## config.mk

```make
export PLATFORM = ihp-sg13g2
export DESIGN_NAME = mc_mips_core
export DESIGN_NICKNAME = d
export VERILOG_FILES = /design/src/rtl/mc_pkg.sv /design/src/rtl/mc_regfile.sv /design/src/rtl/mc_mips_core.sv
export SDC_FILE = /design/constraint.sdc
export NUM_CORES = 2
export LEC_CHECK = 0
export BUFFER_PORTS_ARGS = -buffer_cell sg13g2_buf_2
export CAP_MARGIN = 20
export CORE_UTILIZATION = 40
export DETAILED_ROUTE_END_ITERATION = 12
export HOLD_SLACK_MARGIN = 0.03
export PLACE_DENSITY = 0.62
export SYNTH_ARGS = -nofsm -noshare
export SYNTH_HDL_FRONTEND = slang
export SYNTH_SLANG_ARGS = --single-unit
```

## constraint.sdc

```tcl
create_clock -name CLK -period 7.2 [get_ports CLK]
set_clock_uncertainty 0.1 [all_clocks]
set_input_delay 0.72 -clock CLK [delete_from_list [all_inputs] [get_ports CLK]]
set_output_delay 0.72 -clock CLK [all_outputs]
set_load 0.05 [all_outputs]
```

## src/rtl/mc_pkg.sv

```systemverilog
// Shared definitions for the multicycle MIPS core: opcodes, funct codes,
// sequencer state encoding, ALU operation encoding and a sign-extend helper.
package mc_pkg;

    localparam logic [5:0] OP_R    = 6'h00;
    localparam logic [5:0] OP_LW   = 6'h23;
    localparam logic [5:0] OP_SW   = 6'h2B;
    localparam logic [5:0] OP_BEQ  = 6'h04;
    localparam logic [5:0] OP_ADDI = 6'h08;
    localparam logic [5:0] OP_J    = 6'h02;

    localparam logic [5:0] FN_ADD  = 6'h20;
    localparam logic [5:0] FN_SUB  = 6'h22;
    localparam logic [5:0] FN_AND  = 6'h24;
    localparam logic [5:0] FN_OR   = 6'h25;
    localparam logic [5:0] FN_SLT  = 6'h2A;

    typedef enum logic [2:0] {
        ST_FETCH  = 3'd0,
        ST_DECODE = 3'd1,
        ST_EXEC   = 3'd2,
        ST_MEM    = 3'd3,
        ST_WB     = 3'd4,
        ST_HALT   = 3'd5
    } state_t;

    typedef enum logic [2:0] {
        ALU_ADD = 3'd0,
        ALU_SUB = 3'd1,
        ALU_AND = 3'd2,
        ALU_OR  = 3'd3,
        ALU_SLT = 3'd4
    } alu_op_t;

    function automatic logic [31:0] sext16(input logic [15:0] imm);
        return {{16{imm[15]}}, imm};
    endfunction

endpackage

```

## src/rtl/mc_regfile.sv

```systemverilog
// 32x32 register file: two asynchronous read ports, one synchronous write
// port, r0 reads as zero and ignores writes, whole array cleared on reset.
module mc_regfile
    import mc_pkg::*;
(
    input  logic        clk_i,
    input  logic        rst_i,
    input  logic [4:0]  ra1_i,
    input  logic [4:0]  ra2_i,
    output logic [31:0] rd1_o,
    output logic [31:0] rd2_o,
    input  logic        we_i,
    input  logic [4:0]  wa_i,
    input  logic [31:0] wd_i
);

    logic [31:0] regs_q [0:31];

    // Clear on reset, otherwise write one register (never r0).
    always_ff @(posedge clk_i) begin
        if (rst_i) begin
            for (int i = 0; i < 32; i++) begin
                regs_q[i] <= 32'd0;
            end
        end else if (we_i && (wa_i != 5'd0)) begin
            regs_q[wa_i] <= wd_i;
        end
    end

    assign rd1_o = (ra1_i == 5'd0) ? 32'd0 : regs_q[ra1_i];
    assign rd2_o = (ra2_i == 5'd0) ? 32'd0 : regs_q[ra2_i];

endmodule

```

## src/rtl/mc_mips_core.sv

```systemverilog
// Multicycle MIPS core (add/sub/and/or/slt, addi, lw, sw, beq, j).
// One ALU and one valid/ready memory port are shared across sequencer states.
// Optional feature macro: MC_TRAP_EN -- illegal instructions and misaligned
// lw/sw halt the core; when undefined they act as NOP / are force-aligned.
module mc_mips_core
    import mc_pkg::*;
#(
    parameter logic [31:0] RESET_PC = 32'h0000_0000,
    parameter int          ADDR_W   = 32
) (
    input  logic              CLK,
    input  logic              reset,
    output logic              mem_req,
    output logic              mem_we,
    output logic [ADDR_W-1:0] mem_addr,
    output logic [31:0]       mem_wdata,
    input  logic [31:0]       mem_rdata,
    input  logic              mem_ready,
    output logic [31:0]       pc,
    output logic              retire,
    output logic              halted
);

    state_t      state_q, state_d;
    logic [31:0] pc_q, pc_d;
    logic [31:0] ir_q, ir_d;
    logic [31:0] a_q, a_d;
    logic [31:0] b_q, b_d;
    logic [31:0] aluout_q, aluout_d;
    logic [31:0] mdr_q, mdr_d;

    logic [5:0]  op, funct;
    logic [4:0]  rs, rt, rd;
    logic [15:0] imm16;
    logic [25:0] imm26;
    logic [31:0] imm_sx;

    logic [31:0] rf_rd1, rf_rd2, rf_wd;
    logic        rf_we;
    logic [4:0]  rf_wa;

    alu_op_t     alu_op, r_alu_op;
    logic [31:0] alu_a, alu_b, alu_r;
    logic        r_legal;
    logic        trap;
    logic [31:0] byte_addr;

    assign op     = ir_q[31:26];
    assign rs     = ir_q[25:21];
    assign rt     = ir_q[20:16];
    assign rd     = ir_q[15:11];
    assign funct  = ir_q[5:0];
    assign imm16  = ir_q[15:0];
    assign imm26  = ir_q[25:0];
    assign imm_sx = sext16(imm16);

    function automatic logic [31:0] alu(input alu_op_t f, input logic [31:0] x, input logic [31:0] y);
        case (f)
            ALU_SUB: return x - y;
            ALU_AND: return x & y;
            ALU_OR:  return x | y;
            ALU_SLT: return ($signed(x) < $signed(y)) ? 32'd1 : 32'd0;
            default: return x + y;
        endcase
    endfunction

    mc_regfile u_rf (
        .clk_i (CLK),
        .rst_i (reset),
        .ra1_i (rs),
        .ra2_i (rt),
        .rd1_o (rf_rd1),
        .rd2_o (rf_rd2),
        .we_i  (rf_we),
        .wa_i  (rf_wa),
        .wd_i  (rf_wd)
    );

    // Decode R-type funct into an ALU operation and legality flag.
    always_comb begin
        r_alu_op = ALU_ADD;
        r_legal  = 1'b1;
        case (funct)
            FN_ADD:  r_alu_op = ALU_ADD;
            FN_SUB:  r_alu_op = ALU_SUB;
            FN_AND:  r_alu_op = ALU_AND;
            FN_OR:   r_alu_op = ALU_OR;
            FN_SLT:  r_alu_op = ALU_SLT;
            default: r_legal  = 1'b0;
        endcase
    end

    // Shared ALU operand steering: branch target in DECODE, real work in EXEC.
    always_comb begin
        alu_op = ALU_ADD;
        alu_a  = a_q;
        alu_b  = imm_sx;
        if (state_q == ST_DECODE) begin
            alu_a = pc_q;
            alu_b = {imm_sx[29:0], 2'b00};
        end else if (op == OP_R) begin
            alu_op = r_alu_op;
            alu_b  = b_q;
        end else if (op == OP_BEQ) begin
            alu_op = ALU_SUB;
            alu_b  = b_q;
        end
    end

    assign alu_r = alu(alu_op, alu_a, alu_b);

`ifdef MC_TRAP_EN
    logic op_legal;
    logic addr_mis;
    assign op_legal = ((op == OP_R) && r_legal) || (op == OP_LW) || (op == OP_SW) ||
                      (op == OP_BEQ) || (op == OP_ADDI) || (op == OP_J);
    assign addr_mis = ((op == OP_LW) || (op == OP_SW)) && (alu_r[1:0] != 2'b00);
    assign trap     = (state_q == ST_EXEC) && (!op_legal || addr_mis);
`else
    assign trap     = 1'b0;
`endif

    // Sequencer state register.
    always_ff @(posedge CLK) begin
        if (reset) begin
            state_q <= ST_FETCH;
        end else begin
            state_q <= state_d;
        end
    end

    // Sequencer next-state logic; memory states wait indefinitely for ready.
    always_comb begin
        state_d = state_q;
        case (state_q)
            ST_FETCH:  if (mem_ready) state_d = ST_DECODE;
            ST_DECODE: state_d = ST_EXEC;
            ST_EXEC: begin
                if (trap)
                    state_d = ST_HALT;
                else if (((op == OP_R) && r_legal) || (op == OP_ADDI))
                    state_d = ST_WB;
                else if ((op == OP_LW) || (op == OP_SW))
                    state_d = ST_MEM;
                else
                    state_d = ST_FETCH;
            end
            ST_MEM:    if (mem_ready) state_d = (op == OP_LW) ? ST_WB : ST_FETCH;
            ST_WB:     state_d = ST_FETCH;
`ifdef MC_TRAP_EN
            ST_HALT:   state_d = ST_HALT;
`endif
            default:   state_d = ST_FETCH;
        endcase
    end

    // Sequencer outputs: memory request, retire pulse and register write-back.
    always_comb begin
        mem_req   = 1'b0;
        mem_we    = 1'b0;
        byte_addr = pc_q;
        retire    = 1'b0;
        rf_we     = 1'b0;
        rf_wa     = rt;
        rf_wd     = aluout_q;
        case (state_q)
            ST_FETCH: mem_req = 1'b1;
            ST_EXEC:  retire  = (state_d == ST_FETCH);
            ST_MEM: begin
                mem_req   = 1'b1;
                mem_we    = (op == OP_SW);
                byte_addr = {aluout_q[31:2], 2'b00};
                retire    = (state_d == ST_FETCH);
            end
            ST_WB: begin
                retire = 1'b1;
                rf_we  = 1'b1;
                rf_wa  = (op == OP_R) ? rd : rt;
                rf_wd  = (op == OP_LW) ? mdr_q : aluout_q;
            end
            default: ;
        endcase
    end

    // Datapath next-state: what each architectural/internal register loads.
    always_comb begin
        pc_d     = pc_q;
        ir_d     = ir_q;
        a_d      = a_q;
        b_d      = b_q;
        aluout_d = aluout_q;
        mdr_d    = mdr_q;
        case (state_q)
            ST_FETCH: begin
                if (mem_ready) begin
                    ir_d = mem_rdata;
                    pc_d = pc_q + 32'd4;
                end
            end
            ST_DECODE: begin
                a_d      = rf_rd1;
                b_d      = rf_rd2;
                aluout_d = alu_r;
            end
            ST_EXEC: begin
                if (!trap) begin
                    if (op == OP_BEQ) begin
                        if (alu_r == 32'd0) pc_d = aluout_q;
                    end else if (op == OP_J) begin
                        pc_d = {pc_q[31:28], imm26, 2'b00};
                    end else begin
                        aluout_d = alu_r;
                    end
                end
            end
            ST_MEM: begin
                if (mem_ready && (op == OP_LW)) mdr_d = mem_rdata;
            end
            default: ;
        endcase
    end

    // Datapath registers.
    always_ff @(posedge CLK) begin
        if (reset) begin
            pc_q     <= RESET_PC;
            ir_q     <= 32'd0;
            a_q      <= 32'd0;
            b_q      <= 32'd0;
            aluout_q <= 32'd0;
            mdr_q    <= 32'd0;
        end else begin
            pc_q     <= pc_d;
            ir_q     <= ir_d;
            a_q      <= a_d;
            b_q      <= b_d;
            aluout_q <= aluout_d;
            mdr_q    <= mdr_d;
        end
    end

    assign mem_addr  = byte_addr[ADDR_W-1:0];
    assign mem_wdata = b_q;
    assign pc        = pc_q;
`ifdef MC_TRAP_EN
    assign halted    = (state_q == ST_HALT);
`else
    assign halted    = 1'b0;
`endif

endmodule
```

==> After elaboration in Yosys (flattened, before gate mapping) <==
Memory sizes are Yosys's and may differ from the RTL's. A register that Yosys moved wholly into a read port is not among the register bits.
Index checks and enable logic that the tools add are counted.
{ "word_totals": {"reg_bits": 195, "mem_bits_rw": 1024, "inputBits": 35, "word_cells": 111, "mem_count": 1} }
{ "mem_list": {"columns": ["name", "depth", "width", "read_ports", "rd_clocked_by_memory_dff", "wr", "line_no", "text"], "rows": [
  ["u_rf.regs_q", 32, 32, 2, 2, 32, "mc_regfile.sv:17", "logic [31:0] regs_q [0:31];"]
]} }
{ "classes": {"n_addsub": 3, "order_cmp": 1, "n_eq_ne": 25, "n_mux": 48, "n_bitwise": 2, "n_reduce_logical": 23} }
{ "ops": {"columns": ["op", "count"], "rows": [
  ["$mux W32", 15],
  ["$pmux W32 S2", 2],
  ["$pmux W32 S4", 1],
  ["$eq A6 B6 Y1 const B", 7],
  ["$mux W5", 7],
  ["$add A32 B3 Y32 const B", 1],
  ["$add A32 B32 Y32", 1],
  ["$and A32 B32 Y32", 1],
  ["$logic_not A32 Y1", 1],
  ["$lt A32 B32 Y1", 1],
  ["$or A32 B32 Y32", 1],
  ["$reduce_or A32 Y1", 1],
  ["$sub A32 B32 Y32", 1],
  ["$mux W28", 1],
  ["$pmux W3 S4", 2],
  ["$mux W3", 6],
  ["$eq A3 B2 Y1 const B", 4],
  ["$mux W1", 12],
  ["$logic_not A5 Y1", 2],
  ["$ne A2 B2 Y1 const B", 5],
  ["$reduce_and A4 Y1", 2],
  ["$eq A3 B1 Y1 const B", 2],
  ["$eq A3 B3 Y1 const B", 2],
  ["$eq A6 B2 Y1 const B", 1],
  ["15 further kinds", 23]
]} }

==> Depth between registers and ports, before layout <==
{ "logic_depth": {"depth_word": 11, "ltp_mapped": 32, "mapped_depth_nobuf": 18} }

==> By module <==
From an unflattened synthesis, not the netlist that was laid out.
{ "hier_totals": {"hier_cells": 8527, "hier_area_um2": 147152.0} }
{ "by_module_without_submodules": {"columns": ["mod", "n_inst", "cells_each", "area_each_um2", "seq_area_each_um2"], "rows": [
  ["mc_regfile", 1, 5724, 112260.9, 48596.9],
  ["mc_mips_core", 1, 2803, 34891.0, 9552.8]
]} }

==> Least setup slack after synthesis <==
No wires, ideal clock.
{ "synth_timing": {"kind": "register -> register", "from": "reg ir_q[31]", "to": "reg pc_q[16], in the netlist pc[16]", "arrival_time_ns": 3.507, "required_time_ns": 6.962, "path_slack_ns": 3.454, "path_stages_with_launch": 32, "n_path_buf": 13, "synth_period_minus_slack_ns": 3.746, "path_cell_list": "dfrbpq_1 buf_8 nor4_2 buf_8 buf_16 nand2_2 buf_8 a221oi_1 and4_1 buf_8 and3_1 buf_2 nand4_1 a221oi_1 a221oi_1 buf_4 a21o_1 buf_4 or4_1 nand4_1 buf_4 buf_16 a21o_2 nand4_1 nor4_2 and4_1 buf_8 a21o_2 buf_8 buf_16 nand2_2 a221oi_1"} }
{ "synth_via": {"elab_chain_cells": 10, "elab_cells_between_ends": 26, "cone_classes": "2 x add/sub; 1 x order compare; 8 x eq/ne; 10 x mux; 2 x bitwise; 3 x reduce/logical"} }
{ "synth_lines": {"columns": ["item", "line_no", "text"], "rows": [
  ["start: declaration", "mc_mips_core.sv:26", "logic [31:0] ir_q, ir_d;"],
  ["start signal: assignment", "mc_mips_core.sv:234", "ir_q <= ir_d;"],
  ["$eq A6 B3 Y1", "mc_mips_core.sv:104, mc_mips_core.sv:207", null],
  ["$mux W32", "mc_mips_core.sv:104", "end else if (op == OP_BEQ) begin"],
  ["$mux W32", "mc_mips_core.sv:101", "end else if (op == OP_R) begin"],
  ["$mux W32", "mc_mips_core.sv:98", "if (state_q == ST_DECODE) begin"],
  ["$lt A32 B32 Y1", "mc_mips_core.sv:62", "ALU_SLT: return ($signed(x) < $signed(y)) ? 32'd1 : 32'd0;"],
  ["$mux W1", "mc_mips_core.sv:62", null],
  ["$pmux W32 S4", "mc_mips_core.sv:58", "case (f)"],
  ["$logic_not A32 Y1", "mc_mips_core.sv:208", "if (alu_r == 32'd0) pc_d = aluout_q;"],
  ["$ne A3 B3 Y1 (no line)", null, null],
  ["$reduce_and A4 Y1 (no line)", null, null],
  ["end signal: assignment", "mc_mips_core.sv:233", "pc_q <= pc_d;"],
  ["end: declaration", "mc_mips_core.sv:25", "logic [31:0] pc_q, pc_d;"]
]} }
Parallel ways exist; a longest one is shown, timed or not. The select of a mux whose other input is x is not followed.
A chain may end at the register's enable or synchronous reset.

==> Worst setup path in the final report <==
{ "layout_timing": {"from": "reg ir_q[26]", "to": "reg pc_q[7], in the netlist pc[7]"} }
Same word-level chain as after synthesis.

==> parameters.txt <==
Parameter                              Value

Status
  Run status ... complete, but fails checks
  Violations in the final reports ... fanout limit

Clock tree
  Clock transition time at the flip-flop clock pins of the worst setup and hold paths ... 0.03 ns
  TritonCTS clock tree ... built
  Clk sink count ... 1197
  Clock latency on the worst-skew pair ... 0.48 ns
  CTS HTree Levels ... 5
  Num CTS Buffers ... 199
  Number of buffers on the longest clock path ... 4
  Setup Buffers After CTS ... 0
  CTS Root Cell ... sg13g2_buf_16

STA
  Fin crit share ... 0.806
  Worst-case headroom to the max-slew limit ... 0.601
  Slew Limit Fails ... 0
  RSZ-0062 raised after global routing ... false
  Max frequency ... 0.172 GHz
  Number of max-fanout violations in the final report ... 1
  Final sum of negative setup slack ... 0 ns
  Number of endpoints failing setup at the final stage ... 0
  Hold Fails Final Rpt ... 0
  Worst-margin pin slew ... 1.00 ns
  Final critical path time including I/O delays and setup ... 5.80 ns

Pwr
  Total power divided by cell area ... 114 nW/um2
  Net Sw Power ... 3.06 mW
  Power after layout ... 17.0 mW
  Share of total power in combinational logic ... 0.087
  Internal power consumption ... 13.9 mW
  Proportion of power drawn by flip-flops and latches ... 0.536
  Worst voltage drop across the vdd grid ... 0.00352 V
  Sw Ratio ... 0.180
  Reported leakage power ... 11700 nW
  Share of power burned in the clock network ... 0.377

Synthesis
  Post-synthesis average cell area ... 18.2 um2
  Flop and latch count out of synthesis ... 1197
  Commonest cells in the synthesized netlist ... 1197 x sg13g2_dfrbpq_1, 1179 x sg13g2_o21ai_1, 1082 x sg13g2_nand3_1
  Count of yosys warnings during synthesis ... 1
  Cell types occupying the most area after synthesis ... sg13g2_dfrbpq_1 45%, sg13g2_mux4_1 16%, sg13g2_o21ai_1 8.2%
  Area share of the largest cell type after synthesis ... 0.448
  Post-synthesis instance area ... 131000 um2
  Sequential area share after synthesis ... 0.448
  Most used flip-flop cell after synthesis ... sg13g2_dfrbpq_1
  Post-Syn Instances ... 7177
  Library cell with the highest instance count after synthesis ... sg13g2_dfrbpq_1
  Post-synth top area cell ... sg13g2_dfrbpq_1
  Distinct cell type count after synthesis ... 42

Global routing
  Total global routing track utilization ... 0.122
  Grt total ovfl ... 0
  Wire length of the first global-routing pass ... 514 mm
  Via count of the first global-routing pass ... 61.2k
  Maximum number of pins on one net before global-route repair ... 17
  Antenna violations before repair ... 1

Cells and area
  Fraction of layout cells with a size suffix above 1 ... 0.0425
  Antenna cells ... 0
  Finished Layout Cells ... 8743
  Number of filler cells placed in the layout ... 18.6k
  Post-layout nets ... 8769
  Non-Filler Cell Area, Final ... 149000 um2
  Area added between synthesis and finish ... 14.2%

Setup path
  Logic depth of the worst setup path including buffers ... 24
  Number of buffers and inverters on the critical path ... 6
  Critical R2R Launch ... ir_q[26]$_SDFFE_PP0P_
  Endpoint of the worst register-to-register path ... pc[7]$_SDFFE_PP0P_
  Worst-case register-to-register setup slack ... 1.40 ns
  Largest stage delay on the critical path ... 0.58 ns
  CP required ... 7.43 ns
  Worst Setup Path Type ... flop to flop
  Setup crit end kind ... flop
  Data arrival time of the critical path ... 6.03 ns
  Kind of cell adding the most delay to the critical path ... compound AO/OA/AOI/OAI gates
  Startpoint class of the critical path ... flop
  Launch point of the critical path ... ir_q[26]$_SDFFE_PP0P_
  Highest fanout seen on the critical path ... 8
  R2r worst-path depth ... 24
  Worst path slowest cell ... sg13g2_a221oi_1
  Most frequent cell on the critical path ... sg13g2_buf_1
  Ordered list of cells on the worst path ... nor4_2, buf_1, buf_1, a221oi_1, a22oi_1, nor2b_2, nor3_1, a221oi_1, o21ai_1, buf_1, a221oi_1, a21o_1, or3_1, nand4_1, buf_1, a21oi_1, a221oi_1, o21ai_1, and4_1, a21o_2, buf_1, buf_1, nand2_2, a221oi_1
  Worst Setup EP ... pc[7]$_SDFFE_PP0P_

Run
  Maximum capacitance violations ... 0

Placed design
  Global placer's final weighted congestion ... 0.598
  I/O Buffers ... 133
  Half-perimeter wire length of the detailed placement result ... 283 mm
  Area after detailed placement ... 140000 um2
  Cell count after placement ... 8529

Route
  Post-detailed-route count of antenna-violating nets ... 0
  Routed wire per std cell ... 41.2 um
  Count of TritonRoute iterations in the first routing pass ... 5
  Aggregate routed wire length ... 360 mm
  DRC violations left ... 0
  Detailed Route Iter0 Violations ... 5173
  Total via count in the routed design ... 63.2k
  Vias per Instance ... 7.22

Floorplanning
  DIE WIDTH ... 607 um
  Starting density of the core ... 0.404
  I/O pin count ... 135
  Die area ... 368000 um2
  Vert. Die Dim ... 607 um
  Rows ... 150
  Floorplan core area ... 324000 um2
  Number of tap cells added at floorplan ... 0

Hold path
  HP Class ... flop to flop
-- worst register-to-register path, stage delays in order, from the launching register on --
cell	delay, ns
sg13g2_dfrbpq_1	0.22
sg13g2_nor4_2	0.34
sg13g2_buf_1	0.24
sg13g2_buf_1	0.20
sg13g2_a221oi_1	0.12
sg13g2_a22oi_1	0.20
sg13g2_nor2b_2	0.20
sg13g2_nor3_1	0.08
sg13g2_a221oi_1	0.58
sg13g2_o21ai_1	0.37
sg13g2_buf_1	0.19
sg13g2_a221oi_1	0.35
sg13g2_a21o_1	0.26
sg13g2_or3_1	0.11
sg13g2_nand4_1	0.21
sg13g2_buf_1	0.19
sg13g2_a21oi_1	0.17
sg13g2_a221oi_1	0.13
sg13g2_o21ai_1	0.15
sg13g2_and4_1	0.30
sg13g2_a21o_2	0.21
sg13g2_buf_1	0.22
sg13g2_buf_1	0.21
sg13g2_nand2_2	0.12
sg13g2_a221oi_1	0.18
-- placed cells by master, fill, tap and decap left out, types with 130 or more instances in the layout --
master	count
sg13g2_a21oi_1	334
sg13g2_a22oi_1	157
sg13g2_buf_1	1050
sg13g2_buf_16	209
sg13g2_buf_2	133
sg13g2_dfrbpq_1	1197
sg13g2_inv_1	130
sg13g2_mux2_1	199
sg13g2_mux4_1	566
sg13g2_nand2_1	367
sg13g2_nand3_1	1082
sg13g2_nor2_1	248
sg13g2_o21ai_1	1179
sg13g2_tiehi	1197
-- timing repair --
| item | in CTS | in global routing |
|---|---|---|
| hold endpoints to repair | 0 | 4 |
| hold buffers | 0 | 4 |
| gates resized for setup | 0 | 0 |
-- worst min path at each step --
stage	cells after the start	to	slack (ns)	from
final	2	u_rf.regs_q[9][16]$_SDFFCE_PN0P_	0.20	u_rf.regs_q[9][16]$_SDFFCE_PN0P_
after global routing	3	mdr_q[28]$_SDFFE_PP0P_	0.03	mem_rdata[28]
after CTS	2	u_rf.regs_q[11][1]$_SDFFCE_PN0P_	0.20	u_rf.regs_q[11][1]$_SDFFCE_PN0P_
after detailed placement	2	u_rf.regs_q[11][1]$_SDFFCE_PN0P_	0.19	u_rf.regs_q[11][1]$_SDFFCE_PN0P_
after global placement	2	u_rf.regs_q[12][30]$_SDFFCE_PN0P_	0.19	u_rf.regs_q[12][30]$_SDFFCE_PN0P_
after floorplan	2	u_rf.regs_q[12][0]$_SDFFCE_PN0P_	0.18	u_rf.regs_q[12][0]$_SDFFCE_PN0P_
-- metal layers --
layer	GRT usage	vias up	wire, um
Metal5	0.00100	-	1300
Metal4	0.0128	97	25600
Metal3	0.198	2703	162000
Metal2	0.283	30500	171000
Metal1	-	29900	-
-- sequential cells by signal (all words and copies together), names as in the netlist, named ones only --
name,cells
a_q,32
aluout_q,32
ir_q,32
mdr_q,32
mem_wdata,32
pc,32
state_q,3
u_rf.regs_q,992
-- power by group through the flow --
stage / Clock [mW] / Combinational [mW] / Sequential (mW)
after CTS: 6.40 / 1.44 / 9.11
final: 6.42 / 1.48 / 9.11
after floorplan: 0 / 1.17 / 9.15
after global placement: 0 / 1.43 / 9.18
after global routing: 6.68 / 1.56 / 9.11
after detailed placement: 0 / 1.44 / 9.18
-- stage by stage --
step                utilization  hold slack (ns)  worst slack (ns)
floorplan                     -            0.176              3.45
global placement          0.431            0.186              1.83
detailed placement        0.431            0.192              1.69
CTS                       0.461            0.199              1.67
global route              0.461           0.0300              1.23
finish                    0.461            0.197              1.40
-- cells by family after synthesis --
kind of cell | count (synthesis) | share of synthesized area
xor+xnor | 31 | 0.00344
simple gates | 2152 | 0.145
mux | 765 | 0.193
compound gates | 1871 | 0.139
buf+inv | 1159 | 0.0710
flops | 1197 | 0.448
other cells | 2 | 0.000111
-- cell type report --
class / instances / area, um2 / share of cell area
Inverter: 132 / 726 / 0.00486
Multi-Input combinational cell: 4819 / 62800 / 0.421
Clock buffer: 210 / 9500 / 0.0637
Sequential cell: 1197 / 58600 / 0.393
Tie cell: 1198 / 8690 / 0.0582
Timing Repair Buffer: 1187 / 8890 / 0.0596
Note: power is estimated with default switching activity, not from simulation.
